### config.mk
export PLATFORM = asap7
export DESIGN_NAME = hilo_ctrl
export DESIGN_NICKNAME = d
export VERILOG_FILES = /design/src/rtl/hilo_ctrl.sv
export SDC_FILE = /design/constraint.sdc
export NUM_CORES = 1
export LEC_CHECK = 0
export ABC_AREA = 1
export BUFFER_PORTS_ARGS = -buffer_cell BUFx2_ASAP7_75t_R
export CORE_MARGIN = 1
export CORE_UTILIZATION = 47
export CORNER = TC
export CTS_CLUSTER_SIZE = 28
export DETAILED_ROUTE_END_ITERATION = 10
export PLACE_DENSITY = 0.79
export SYNTH_ARGS = -nofsm -noshare
export SYNTH_HDL_FRONTEND = slang
export SYNTH_SLANG_ARGS = --single-unit
### constraint.sdc
# times in ps, capacitances in fF
create_clock -name clk -period 210 [get_ports clk]
set_input_delay 42 -clock clk [delete_from_list [all_inputs] [get_ports clk]]
set_output_delay 42 -clock clk [all_outputs]
set_load 3 [all_outputs]
### src/rtl/hilo_ctrl.sv
// HI/LO register pair and sequencer for the 32-cycle Booth multiplier.
// Optional macro HILO_BYPASS_EN forwards new HI/LO values combinationally.
module hilo_ctrl #(
  parameter int MULT_CYCLES = 32
) (
  input  logic        clk,
  input  logic        reset,
  input  logic        start,
  input  logic        mthi_wr,
  input  logic        mtlo_wr,
  input  logic [31:0] wdata,
  input  logic [31:0] mult_hi,
  input  logic [31:0] mult_lo,
  output logic        mult_resetlocal,
  output logic        busy,
  output logic        done,
  output logic [31:0] hi,
  output logic [31:0] lo
);

  typedef enum logic [1:0] {
    IDLE    = 2'd0,
    LOAD    = 2'd1,
    RUN     = 2'd2,
    CAPTURE = 2'd3
  } state_t;

  state_t      state_r;
  logic [5:0]  count_r;
  logic [31:0] hi_r;
  logic [31:0] lo_r;
  logic        done_r;
  logic        resetlocal_r;
  logic [31:0] hi_s;
  logic [31:0] lo_s;

  // Sequencer, iteration counter and architectural HI/LO registers.
  always_ff @(posedge clk) begin
    if (reset) begin
      state_r      <= IDLE;
      count_r      <= 6'd0;
      hi_r         <= 32'd0;
      lo_r         <= 32'd0;
      done_r       <= 1'b0;
      resetlocal_r <= 1'b0;
    end else begin
      done_r <= 1'b0;
      case (state_r)
        IDLE: begin
          if (mthi_wr) hi_r <= wdata;
          if (mtlo_wr) lo_r <= wdata;
          if (start) begin
            state_r      <= LOAD;
            resetlocal_r <= 1'b1;
          end
        end
        LOAD: begin
          state_r      <= RUN;
          count_r      <= 6'(MULT_CYCLES - 1);
          resetlocal_r <= 1'b0;
        end
        RUN: begin
          // The multiplier performs its last iteration on the edge where count hits zero.
          if (count_r == 6'd0) begin
            state_r <= CAPTURE;
          end else begin
            count_r <= count_r - 6'd1;
          end
        end
        CAPTURE: begin
          hi_r    <= mult_hi;
          lo_r    <= mult_lo;
          done_r  <= 1'b1;
          state_r <= IDLE;
        end
        default: begin
          state_r      <= IDLE;
          resetlocal_r <= 1'b0;
        end
      endcase
    end
  end

`ifdef HILO_BYPASS_EN
  // Forward the value about to be written so consumers see it this cycle.
  always_comb begin
    hi_s = hi_r;
    lo_s = lo_r;
    if (state_r == CAPTURE) begin
      hi_s = mult_hi;
      lo_s = mult_lo;
    end else if (state_r == IDLE) begin
      hi_s = mthi_wr ? wdata : hi_r;
      lo_s = mtlo_wr ? wdata : lo_r;
    end else begin
      hi_s = hi_r;
      lo_s = lo_r;
    end
  end
`else
  // HI/LO outputs come straight from the registers.
  always_comb begin
    hi_s = hi_r;
    lo_s = lo_r;
  end
`endif

  assign busy            = (state_r != IDLE);
  assign done            = done_r;
  assign mult_resetlocal = resetlocal_r;
  assign hi              = hi_s;
  assign lo              = lo_s;

endmodule

# ---- After elaboration in Yosys (flattened, before gate mapping)
# Index checks and enable logic that the tools add are counted.
dict set report totals {
  ff_bits 74
  out_inout_bits 67
}
dict set report classes {
  muxes 12
  n_reduce_logical 11
  eq_ne 8
  addsub 1
}
# op count
set ops {}
lappend ops {{$pmux W32 S2} 2}
lappend ops {{$mux W32} 2}
lappend ops {{$pmux W6 S2} 1}
lappend ops {{$ne A2 B2 Y1 const B} 5}
lappend ops {{$reduce_and A2 Y1} 5}
lappend ops {{$pmux W2 S4} 1}
lappend ops {{$reduce_bool A2 Y1} 4}
lappend ops {{$logic_not A6 Y1} 1}
lappend ops {{$mux W6} 1}
lappend ops {{$sub A6 B1 Y6 const B} 1}
lappend ops {{$eq A2 B2 Y1 const B} 2}
lappend ops {{$mux W2} 2}
lappend ops {{$eq A2 B1 Y1 const B} 1}
lappend ops {{$logic_not A2 Y1} 1}
lappend ops {{$mux W1} 2}
lappend ops {{$pmux W1 S2} 1}

# ---- Depth between registers and ports, before layout
# Gate-level depths: netlist (run 1).
dict set report depth {
  depth_word 3
  depth_mapped 8
}

# ---- Worst setup path after synthesis (run 1)
# Ideal clock, no wire load.
dict set report synth_timing {
  kind {register to register}
  start {register state_r[1]}
  end {register lo_r[23], in the netlist lo[23]}
  arrival_ps 203.8
  path_slack_ps -12.5
  setup_ps 18.7
  required_time_ps 191.3
  synth_period_minus_slack_ps 222.5
  stages_incl_launch_ff 8
  path_cell_list {DFFHQNx1 BUFx12f NAND2x2 OA21x2 BUFx12f BUFx12f AO21x2 NOR2x2}
}
dict set report synth_between {
  elab_chain_cells 3
  elab_cells_between_ends 6
  classes_between {2 x eq/ne; 1 x mux; 3 x reduce/logical}
}
# element line_no
set synth_rtl {}
lappend synth_rtl {{start, declared} 28} ;# state_t state_r;
lappend synth_rtl {{start signal, assigned} 40} ;# state_r <= IDLE;
lappend synth_rtl {{start signal, assigned} 53} ;# state_r <= LOAD;
lappend synth_rtl {{start signal, assigned} 58} ;# state_r <= RUN;
lappend synth_rtl {{$logic_not A2 Y1 / $eq A2 B2 Y1 (equally long branches)} 48} ;# case (state_r)
lappend synth_rtl {{$ne A2 B2 Y1 (no line) / $reduce_bool A2 Y1 (equally long branches)} --}
lappend synth_rtl {{$reduce_and A2 Y1 (no line)} --}
lappend synth_rtl {{end signal, assigned} 51} ;# if (mtlo_wr) lo_r <= wdata;
lappend synth_rtl {{end signal, assigned} 72} ;# lo_r <= mult_lo;
lappend synth_rtl {{end, declared} 31} ;# logic [31:0] lo_r;
# Several ways; a longest one is shown, not always the timed one.
# A chain may end at the register's enable or synchronous reset.

# ---- Final worst setup path (run 1)
dict set report layout_timing {
  start {register state_r[0]}
  end {register hi_r[25], in the netlist hi[25]}
}
dict set report layout_between {
  elab_chain_cells 3
  elab_cells_between_ends 6
  classes_between {2 x eq/ne; 1 x mux; 3 x reduce/logical}
}
# element line_no
set layout_rtl {}
lappend layout_rtl {{$eq A2 B2 Y1 / $logic_not A2 Y1 (equally long branches)} 48}
lappend layout_rtl {{$reduce_bool A2 Y1 (no line) / $ne A2 B2 Y1 (equally long branches)} --}
lappend layout_rtl {{$reduce_and A2 Y1 (no line)} --}
lappend layout_rtl {{end signal, assigned} 50} ;# if (mthi_wr) hi_r <= wdata;
lappend layout_rtl {{end signal, assigned} 71} ;# hi_r <= mult_hi;
lappend layout_rtl {{end, declared} 30} ;# logic [31:0] hi_r;
# Several ways; a longest one is shown, not always the timed one.

==> results of run 1 <==
-- Yosys cell counts, drive strengths merged --
master    n  area share
NAND2     5      0.0076
OA21     34       0.053
NOR3      1      0.0025
XOR2      2      0.0049
OA211     1      0.0018
AOI21     6       0.011
INV      74       0.050
AO21    130        0.19
NAND3     1      0.0025
OR3       2      0.0027
NOR2    138        0.24
OAI21     5      0.0090
AND2      2      0.0027
DFFHQN   74        0.33
AND3      2      0.0027
BUF      38       0.090
-- cell families after synthesis --
family          Yosys count  synth area share
compound gates          176             0.262
xor+xnor                  2           0.00493
buf+inv                 112             0.140
flops                    74             0.332
simple gates            151             0.262
-- state kept, by name, summed over array words and instances, names as in the netlist --
register and flops:
mult_resetlocal 1, hi 32, state_r 2, done 1, lo 32, count_r 6
-- worst reg2reg max path, stage delays in order (launching register included) --
cell	delay [ps]
DFFHQNx1	62
BUFx3	26
NOR2x2	15
INVx2	13
OA21x2	42
BUFx16f	34
NOR2x1	28
NOR2x2	13
-- per-layer routing --
metal,part of all wire,vias up
M1,-,1997
M2,0.37,2453
M3,0.46,316
M4,0.11,91
M5,0.059,0
M6,0,0
M7,0,-
-- through the flow --
stage                     cell area, um^2  total power, uW  instances  TNS [ps]  setup WS, ps
after floorplan                      65.0              995        515      -654         -10.6
after global placement               77.0             1070        756     -1411         -26.1
after detailed placement             77.0             1080        756     -1669         -28.6
after CTS                            81.0             1410        780     -1408         -24.6
after global routing                 84.0             1500        795     -2534         -41.5
final                                84.0             1450        795     -2044         -34.2
-- power by group through the flow --
stage	Combinational (uW)	Clock [uW]	Sequential, uW
2_1_floorplan	450	0	545
3_3_place_gp	521	0	548
3_5_place_dp	526	0	549
4_1_cts	560	319	532
5_1_grt	627	335	535
6_report	601	315	531
-- layout make-up --
| class | instances | area [um^2] |
|---|---|---|
| fill | 647 | 52.1 |
| multi-input combinational | 329 | 35.6 |
| sequential | 74 | 21.6 |
| timing repair buffer | 216 | 19.0 |
| inverter | 74 | 3.27 |
| tap | 86 | 2.51 |
| clock buffer | 14 | 1.85 |
| clock inverter | 2 | 0.146 |
-- repair_timing --
item,CTS,global route
pin swaps,67,11
setup buffers,5,10
setup endpoints to repair,72,80
gates cloned,3,6
hold endpoints to repair,0,0
resized for setup,21,37
-- path summary, 6_finish.rpt --
| kind | end | slack (ps) | cells after the start |
|---|---|---|---|
| min | state_r[0]$_SDFFE_PP0P_ | 13 | 4 |
| max reg2reg | hi[25]$_SDFFE_PP0P_ | -34 | 7 |
| min reg2reg | hi[3]$_SDFFE_PP0P_ | 67 | 2 |
| max | hi[25]$_SDFFE_PP0P_ | -34 | 7 |
==> impl_metrics.env, run 1 <==
export IMPL_finClkSkew_ps=3.51
export IMPL_wl_um=1450
export IMPL_core_area_um2=136
export IMPL_area_growth_pct=29.0
export IMPL_grt_overflow=0
export IMPL_die_area_um2=190
export IMPL_drtIter0Drc=71
export IMPL_avgSynthCellArea_um2=0.126
export IMPL_cts_buffers=9
export IMPL_clk_latency_ps=63
export IMPL_setup_viol=72
export IMPL_n_antenna_cell=0
export IMPL_rsz0062_at_grt="yes"
export IMPL_finalHoldViolCount=0
export IMPL_yosys_register_bits=74
export IMPL_p_leak_uw=0.0750
export IMPL_whs_ps=13.4
export IMPL_drv_cap=0
export IMPL_post_drt_wl_per_cell_um=1.83
export IMPL_crit_buf_inv=3
export IMPL_final_common_cell="BUFx2"
export IMPL_internal_power_uw=954
export IMPL_die_y_um=13.8
export IMPL_setup_ws_ps=-34.2
export IMPL_post_route_period_util=1.16
export IMPL_p_seq_frac=0.367
export IMPL_fin_nets=805
export IMPL_worstMarginPinSlew_ps=76.0
export IMPL_top_usage_layer="M2"
export IMPL_num_rows=43
export IMPL_cp_required_ps=262
export IMPL_crit_type="flip-flop to flip-flop"
export IMPL_p_per_area_mw_per_mm2=17200
export IMPL_synth_nets=616
export IMPL_grtUsagem3=0.174
export IMPL_cp_max_fo=19
export IMPL_gr_usage_all_layers=0.0909
export IMPL_min_delay_start="start"
export IMPL_yosys_cell_types_count=22
export IMPL_clkSinkCount=74
export IMPL_slew_headroom=0.763
export IMPL_status="finished with violations"
export IMPL_wl_m4_um=156
export IMPL_final_core_util=0.617
export IMPL_final_cell_mix="BUFx2, NOR2x2, AO21x1, DFFHQNx1, INVx1"
export IMPL_violations="setup timing"
export IMPL_critPathSlowestCell="DFFHQNx1"
export IMPL_vias=4857
export IMPL_max_freq_ghz=4.09
export IMPL_grtUsagem2=0.190
export IMPL_clk_pin_slew_worst_paths_ps=24
export IMPL_end_kind="flip-flop"
export IMPL_arrival_ps=296
export IMPL_grt_max_degree=45
export IMPL_cts_hold_buffers=0
export IMPL_synth_cell_area_um2=65.1
export IMPL_wl_m3_um=672
export IMPL_grtUsagem4=0.0358
export IMPL_die_x_um=13.8
export IMPL_ioPinCount=168
export IMPL_first_pass_iters=4
export IMPL_wl_m2_um=535
export IMPL_critPathLaunch="state_r[0]$_SDFFE_PP0P_"
export IMPL_syn_inst=515
export IMPL_slew_violations=0
export IMPL_viasPerCell=6.11
export IMPL_grt_pass1_wl_um=2240
export IMPL_ys_seq_area_frac=0.332
export IMPL_peakVddDrop_v=0.00685
export IMPL_drive_gt1_frac=0.583
export IMPL_start_util=0.478
export IMPL_clock_power_share=0.218
export IMPL_drc=0
export IMPL_clock_path_buffers=2
export IMPL_portBuffers=167
export IMPL_gp_congestion=0.564
export IMPL_htreeDepth=3
export IMPL_grt_pass1_vias=4915
export IMPL_cp_slowest_stage_delay_ps=62
export IMPL_drtAntennaViolNets=0
export IMPL_cp_top_family="buffers and inverters"
export IMPL_netSwitchingPower_uw=494
export IMPL_crit_top_cell="NOR2x2"
export IMPL_cts_root_buf="BUFx4"
export IMPL_cts_tree="built"
export IMPL_cp_cell_sequence="BUFx3 > NOR2x2 > INVx2 > OA21x2 > BUFx16f > NOR2x1 > NOR2x2"
export IMPL_period_needed_ps=244
export IMPL_hp_class="input pin to flip-flop"
export IMPL_yosys_warnings=1
export IMPL_swShare=0.341
export IMPL_combPwrFrac=0.415
export IMPL_reg2reg_from="state_r[0]$_SDFFE_PP0P_"
export IMPL_hpwl_um=1060
export IMPL_start_kind="flip-flop"
Power figures use the tool's default switching activity.
==> run 2, diff against run 1 <==
--- a/config.mk
+++ b/config.mk
@@ -10,9 +10,10 @@
 export CORE_MARGIN = 1
 export CORE_UTILIZATION = 47
 export CORNER = TC
-export CTS_CLUSTER_SIZE = 28
+export CTS_CLUSTER_SIZE = 24
 export DETAILED_ROUTE_END_ITERATION = 10
 export PLACE_DENSITY = 0.79
+export SKIP_LAST_GASP = 1
 export SYNTH_ARGS = -nofsm -noshare
 export SYNTH_HDL_FRONTEND = slang
 export SYNTH_SLANG_ARGS = --single-unit
==> run 2 against run 1 <==
  * The flow still finishes with violations (setup timing)
  * Register-to-register slack about the same
  * Sequential share of layout area increased by 0.47 points
  * Flip-flop and latch count is the same
  * Clock skew shrank 0.088 ps
  * Clock power about the same
  * Combinational power fell by 3.7%
  * Highest routed layer unchanged
  * Wire length down 4.1%
  * Final cell count down 1.0%
  * Largest power group unchanged
  * First-iteration DRC count grew 5.6%
  * Worst hold slack improved by 0.20 ps
  * Design area fell by 1.8%
  * Utilization down 1.1 points
==> impl_metrics.env, run 2 (synthesis gave the netlist of run 1 again) <==
export IMPL_start_kind="flip-flop"
export IMPL_cp_required_ps=261
export IMPL_ioPinCount=168
export IMPL_arrival_ps=296
export IMPL_combPwrFrac=0.406
export IMPL_crit_type="flip-flop to flip-flop"
export IMPL_worstMarginPinSlew_ps=84.0
export IMPL_r2r_end="lo[13]$_SDFFE_PP0P_"
export IMPL_core_area_um2=136
export IMPL_grt_pass1_wl_um=2240
export IMPL_cts_buffers=9
export IMPL_p_leak_uw=0.0730
export IMPL_clk_latency_ps=63
export IMPL_reg2reg_from="state_r[0]$_SDFFE_PP0P_"
export IMPL_clock_power_share=0.221
export IMPL_swShare=0.338
export IMPL_finalHoldViolCount=0
export IMPL_drtIter0Drc=75
export IMPL_slew_headroom=0.737
export IMPL_whs_ps=13.6
export IMPL_internal_power_uw=943
export IMPL_p_seq_frac=0.373
export IMPL_dpl_cell_count=756
export IMPL_finClkSkew_ps=3.42
export IMPL_fin_nets=797
export IMPL_start_util=0.478
export IMPL_rr_worst_depth=7
export IMPL_die_y_um=13.8
export IMPL_clkSinkCount=74
export IMPL_cp_cell_sequence="BUFx3 > NOR2x2 > INVx2 > OA21x2 > BUFx12f > AO21x2 > NOR2x2"
export IMPL_grt_max_degree=45
export IMPL_die_area_um2=190
export IMPL_first_pass_iters=4
export IMPL_portBuffers=167
export IMPL_cp_slowest_stage_delay_ps=61
export IMPL_drv_cap=0
export IMPL_cts_hold_buffers=0
export IMPL_grt_pass1_vias=4909
export IMPL_hold_depth=4
export IMPL_htreeDepth=3
export IMPL_cts_root_buf="BUFx4"
export IMPL_whs_endpoint="state_r[0]$_SDFFE_PP0P_"
export IMPL_hpwl_um=1060
export IMPL_slew_violations=0
export IMPL_crit_top_cell="NOR2x2"
export IMPL_hp_class="input pin to flip-flop"
export IMPL_n_antenna_cell=0
export IMPL_num_rows=43
export IMPL_viasPerCell=6.14
export IMPL_final_cell_mix="BUFx2, AO21x1, DFFHQNx1, INVx1, NOR2x2"
export IMPL_vias=4829
export IMPL_final_core_util=0.606
export IMPL_end_kind="flip-flop"
export IMPL_min_delay_start="start"
export IMPL_grt_overflow=0
export IMPL_drtAntennaViolNets=0
export IMPL_cp_max_fo=25
export IMPL_setup_viol=72
export IMPL_drc=0
export IMPL_clk_pin_slew_worst_paths_ps=23
export IMPL_cts_tree="built"
export IMPL_area_growth_pct=26.7
export IMPL_period_needed_ps=244
export IMPL_crit_buf_inv=3
export IMPL_netSwitchingPower_uw=481
export IMPL_post_drt_wl_per_cell_um=1.77
export IMPL_setup_ws_ps=-34.4
export IMPL_cp_top_family="buffers and inverters"
export IMPL_drive_gt1_frac=0.563
export IMPL_gp_congestion=0.564
export IMPL_die_x_um=13.8
export IMPL_gr_usage_all_layers=0.0908
export IMPL_r2r_slack_ps=-34
export IMPL_violations="setup timing"
export IMPL_peakVddDrop_v=0.00650
export IMPL_post_route_period_util=1.16
export IMPL_rsz0062_at_grt="yes"
export IMPL_final_cells=787
export IMPL_status="finished with violations"
export IMPL_critPathSlowestCell="DFFHQNx1"
export IMPL_final_common_cell="BUFx2"
export IMPL_wl_um=1390
export IMPL_clock_path_buffers=2
export IMPL_max_freq_ghz=4.09
export IMPL_p_per_area_mw_per_mm2=17300
## run 2: layout make-up
| type | count | area [um^2] |
|---|---|---|
| Clock inverter | 2 | 0.146 |
| Clock buffer | 14 | 1.85 |
| Fill cell | 677 | 53.6 |
| Tap cell | 86 | 2.51 |
| Inverter | 74 | 3.27 |
| Timing Repair Buffer | 208 | 18.1 |
| Sequential cell | 74 | 21.6 |
| Multi-Input combinational cell | 329 | 35.0 |
## run 2: what timing repair did
item,in CTS,in global routing
setup buffers,5,6
gates cloned,3,3
hold endpoints to repair,0,0
setup endpoints to repair,72,81
gates resized for setup,21,13
pin swaps,10,17
## run 2: worst max path at each step
stage                                       start                  end  slack [ps]  depth (start not counted)
after floorplan           state_r[1]$_SDFFE_PP0P_  lo[23]$_SDFFE_PP0P_         -11                          8
after global placement    state_r[0]$_SDFFE_PP0P_  hi[18]$_SDFFE_PP0P_         -26                          6
after detailed placement  state_r[0]$_SDFFE_PP0P_  lo[17]$_SDFFE_PP0P_         -29                          6
after CTS                 state_r[1]$_SDFFE_PP0P_                 busy         -25                          2
after global routing      state_r[0]$_SDFFE_PP0P_  lo[13]$_SDFFE_PP0P_         -36                          7
final                     state_r[0]$_SDFFE_PP0P_  lo[13]$_SDFFE_PP0P_         -34                          7
## run 2: power by group through the flow
stage                     clock network (uW)  logic (uW)  registers (uW)
after floorplan                            0         450             545
after global placement                     0         521             548
after detailed placement                   0         526             549
after CTS                                319         559             532
after global routing                     335         604             535
final                                    314         579             531
## run 2: layer usage
layer / GRT usage / routed length, um / vias up
M1: - / - / 1981
M2: 0.191 / 519 / 2452
M3: 0.174 / 639 / 305
M4: 0.0348 / 148 / 91
M5: 0.0471 / 84 / 0
M6: 0 / 0 / 0
M7: 0 / 0 / -
## run 2: tightest hold or removal path, cell delays in order
cell	delay, ps
BUFx2	16
NOR2x1	11
OR3x1	15
NOR2x1	8
## run 2: through the flow
step | setup WS (ps) | total power (uW) | instance area (um^2) | setup TNS, ps
2_1_floorplan | -10.6 | 995 | 65.0 | -654
3_3_place_gp | -26.1 | 1070 | 77.0 | -1411
3_5_place_dp | -28.6 | 1080 | 77.0 | -1669
4_1_cts | -24.6 | 1410 | 81.0 | -1454
5_1_grt | -35.8 | 1470 | 82.4 | -2109
6_report | -34.4 | 1420 | 82.4 | -1841
==> run 3, diff against run 2 <==
==> constraint.sdc (replaced) <==
# times in ps, capacitances in fF
create_clock -name clk -period 204 [get_ports clk]
set_input_delay 40.8 -clock clk [delete_from_list [all_inputs] [get_ports clk]]
set_output_delay 40.8 -clock clk [all_outputs]
set_load 3 [all_outputs]
==> run 3 against run 2 <==
  * The run still ends with setup timing unresolved
  * Worst hold slack got worse by 5.8 ps
  * Total power grew 1.1%
  * Fmax fell by 1.7%
  * Setup slack got worse by 10 ps
  * Largest power group unchanged
  * Sequential share of layout area up 0.059 points
  * Largest cell class unchanged
  * Combinational power rose by 3%
==> impl_metrics.env, run 3 (synthesis gave the netlist of run 1 again) <==
export IMPL_cp_top_family="flip-flops"
export IMPL_wl_m4_um=157
export IMPL_end_kind="flip-flop"
export IMPL_drtAntennaViolNets=0
export IMPL_num_rows=43
export IMPL_vias=4878
export IMPL_finalHoldViolCount=0
export IMPL_arrival_ps=299
export IMPL_critPathSlowestCell="DFFHQNx2"
export IMPL_p_leak_uw=0.0743
export IMPL_hold_depth=4
export IMPL_drtIter0Drc=73
export IMPL_gp_congestion=0.557
export IMPL_r2r_slack_ps=-45
export IMPL_r2r_end="lo[20]$_SDFFE_PP0P_"
export IMPL_setup_viol=72
export IMPL_p_per_area_mw_per_mm2=17500
export IMPL_clk_latency_ps=64
export IMPL_wl_um=1420
export IMPL_drv_cap=0
export IMPL_post_drt_wl_per_cell_um=1.81
export IMPL_core_area_um2=136
export IMPL_final_common_cell="BUFx2"
export IMPL_rsz0062_at_grt="yes"
export IMPL_die_area_um2=190
export IMPL_clkSinkCount=74
export IMPL_crit_type="flip-flop to flip-flop"
export IMPL_gr_usage_all_layers=0.0904
export IMPL_total_power_uw=1440
export IMPL_wl_m3_um=658
export IMPL_finClkSkew_ps=4.78
export IMPL_status="finished with violations"
export IMPL_htreeDepth=3
export IMPL_crit_buf_inv=2
export IMPL_peakVddDrop_v=0.00660
export IMPL_grt_overflow=0
export IMPL_cp_slowest_stage_delay_ps=80
export IMPL_worstMarginPinSlew_ps=77.9
export IMPL_slew_headroom=0.756
export IMPL_whs_endpoint="state_r[0]$_SDFFE_PP0P_"
export IMPL_clock_path_buffers=2
export IMPL_clk_pin_slew_worst_paths_ps=25
export IMPL_hp_class="input pin to flip-flop"
export IMPL_post_route_period_util=1.22
export IMPL_period_needed_ps=249
export IMPL_rr_worst_depth=6
export IMPL_final_cell_mix="BUFx2, AO21x1, NOR2x1, DFFHQNx1, INVx1"
export IMPL_crit_top_cell="NOR2x2"
export IMPL_violations="setup timing"
export IMPL_grt_max_degree=66
export IMPL_start_util=0.478
export IMPL_cts_buffers=9
export IMPL_cts_tree="built"
export IMPL_n_antenna_cell=0
export IMPL_hpwl_um=1050
export IMPL_first_pass_iters=4
export IMPL_viasPerCell=6.21
export IMPL_die_x_um=13.8
export IMPL_ioPinCount=168
export IMPL_cts_root_buf="BUFx4"
export IMPL_area_growth_pct=26.5
export IMPL_slew_violations=0
export IMPL_portBuffers=167
export IMPL_final_core_util=0.605
export IMPL_cp_required_ps=255
export IMPL_cp_cell_sequence="NOR2x2 > INVx2 > OA21x2 > BUFx24 > AO21x2 > NOR2x2"
export IMPL_cp_max_fo=40
export IMPL_grt_pass1_wl_um=2220
export IMPL_drive_gt1_frac=0.559
export IMPL_min_delay_start="start"
export IMPL_setup_ws_ps=-44.6
export IMPL_reg2reg_from="state_r[1]$_SDFFE_PP0P_"
export IMPL_grt_pass1_vias=4823
export IMPL_start_kind="flip-flop"
export IMPL_fin_nets=796
export IMPL_wl_m2_um=518
export IMPL_drc=0
export IMPL_max_freq_ghz=4.02
export IMPL_die_y_um=13.8
## run 3: area by class of cell
cell class / count / area, um^2
repair buffers: 207 / 18.5
fillers: 700 / 53.7
flip-flops and latches: 74 / 21.6
inverters: 74 / 3.30
clock buffers: 16 / 1.78
multi-input cells: 329 / 34.6
well taps: 86 / 2.51
## run 3: routing by layer
layer / global-route usage / share of wire / vias up
M1: - / - / 1979
M2: 0.191 / 0.36 / 2486
M3: 0.169 / 0.46 / 318
M4: 0.0400 / 0.11 / 95
M5: 0.0454 / 0.061 / 0
M6: 0 / 0 / 0
M7: 0 / 0 / -
## run 3: power by group
part           internal [uW]  switching [uW]  total [uW]
clock network            149             148         297
logic                    285             309         595
registers                514            33.7         548
total                    948             491        1440
## run 3: per-stage QoR
stage / area [um^2] / setup slack, ps / hold WS [ps] / instances / setup TNS (ps)
final: 82.3 / -44.6 / 7.86 / 786 / -2286
after global routing: 82.3 / -47.6 / 6.94 / 786 / -2625
after CTS: 79.6 / -29.4 / 4.61 / 772 / -1703
after detailed placement: 76.7 / -31.7 / 67.0 / 754 / -1990
after global placement: 76.7 / -28.1 / 66.0 / 754 / -1739
after floorplan: 65.0 / -16.6 / 59.2 / 515 / -1062
## run 3: how the worst max path moves through the flow
| stage | startpoint | endpoint | slack, ps | cells past startpoint |
|---|---|---|---|---|
| floorplan | state_r[1]$_SDFFE_PP0P_ | lo[23]$_SDFFE_PP0P_ | -17 | 8 |
| global placement | state_r[0]$_SDFFE_PP0P_ | hi[18]$_SDFFE_PP0P_ | -28 | 6 |
| detailed placement | state_r[0]$_SDFFE_PP0P_ | hi[3]$_SDFFE_PP0P_ | -32 | 6 |
| CTS | state_r[1]$_SDFFE_PP0P_ | busy | -29 | 2 |
| global route | state_r[1]$_SDFFE_PP0P_ | lo[20]$_SDFFE_PP0P_ | -48 | 6 |
| finish | state_r[1]$_SDFFE_PP0P_ | lo[20]$_SDFFE_PP0P_ | -45 | 6 |
## run 3: timing repair
item,in CTS,in global routing
gates resized for setup,19,52
cloned,1,4
pin swaps,12,31
endpoints found under the setup margin,72,110
setup buffers,1,10
hold endpoints to repair,0,0
hold buffers,0,0
## run 3: worst reg2reg max path: stages (launching register included)
cell	delay, ps
DFFHQNx2	80
NOR2x2	19
INVx2	12
OA21x2	25
BUFx24	32
AO21x2	58
NOR2x2	10
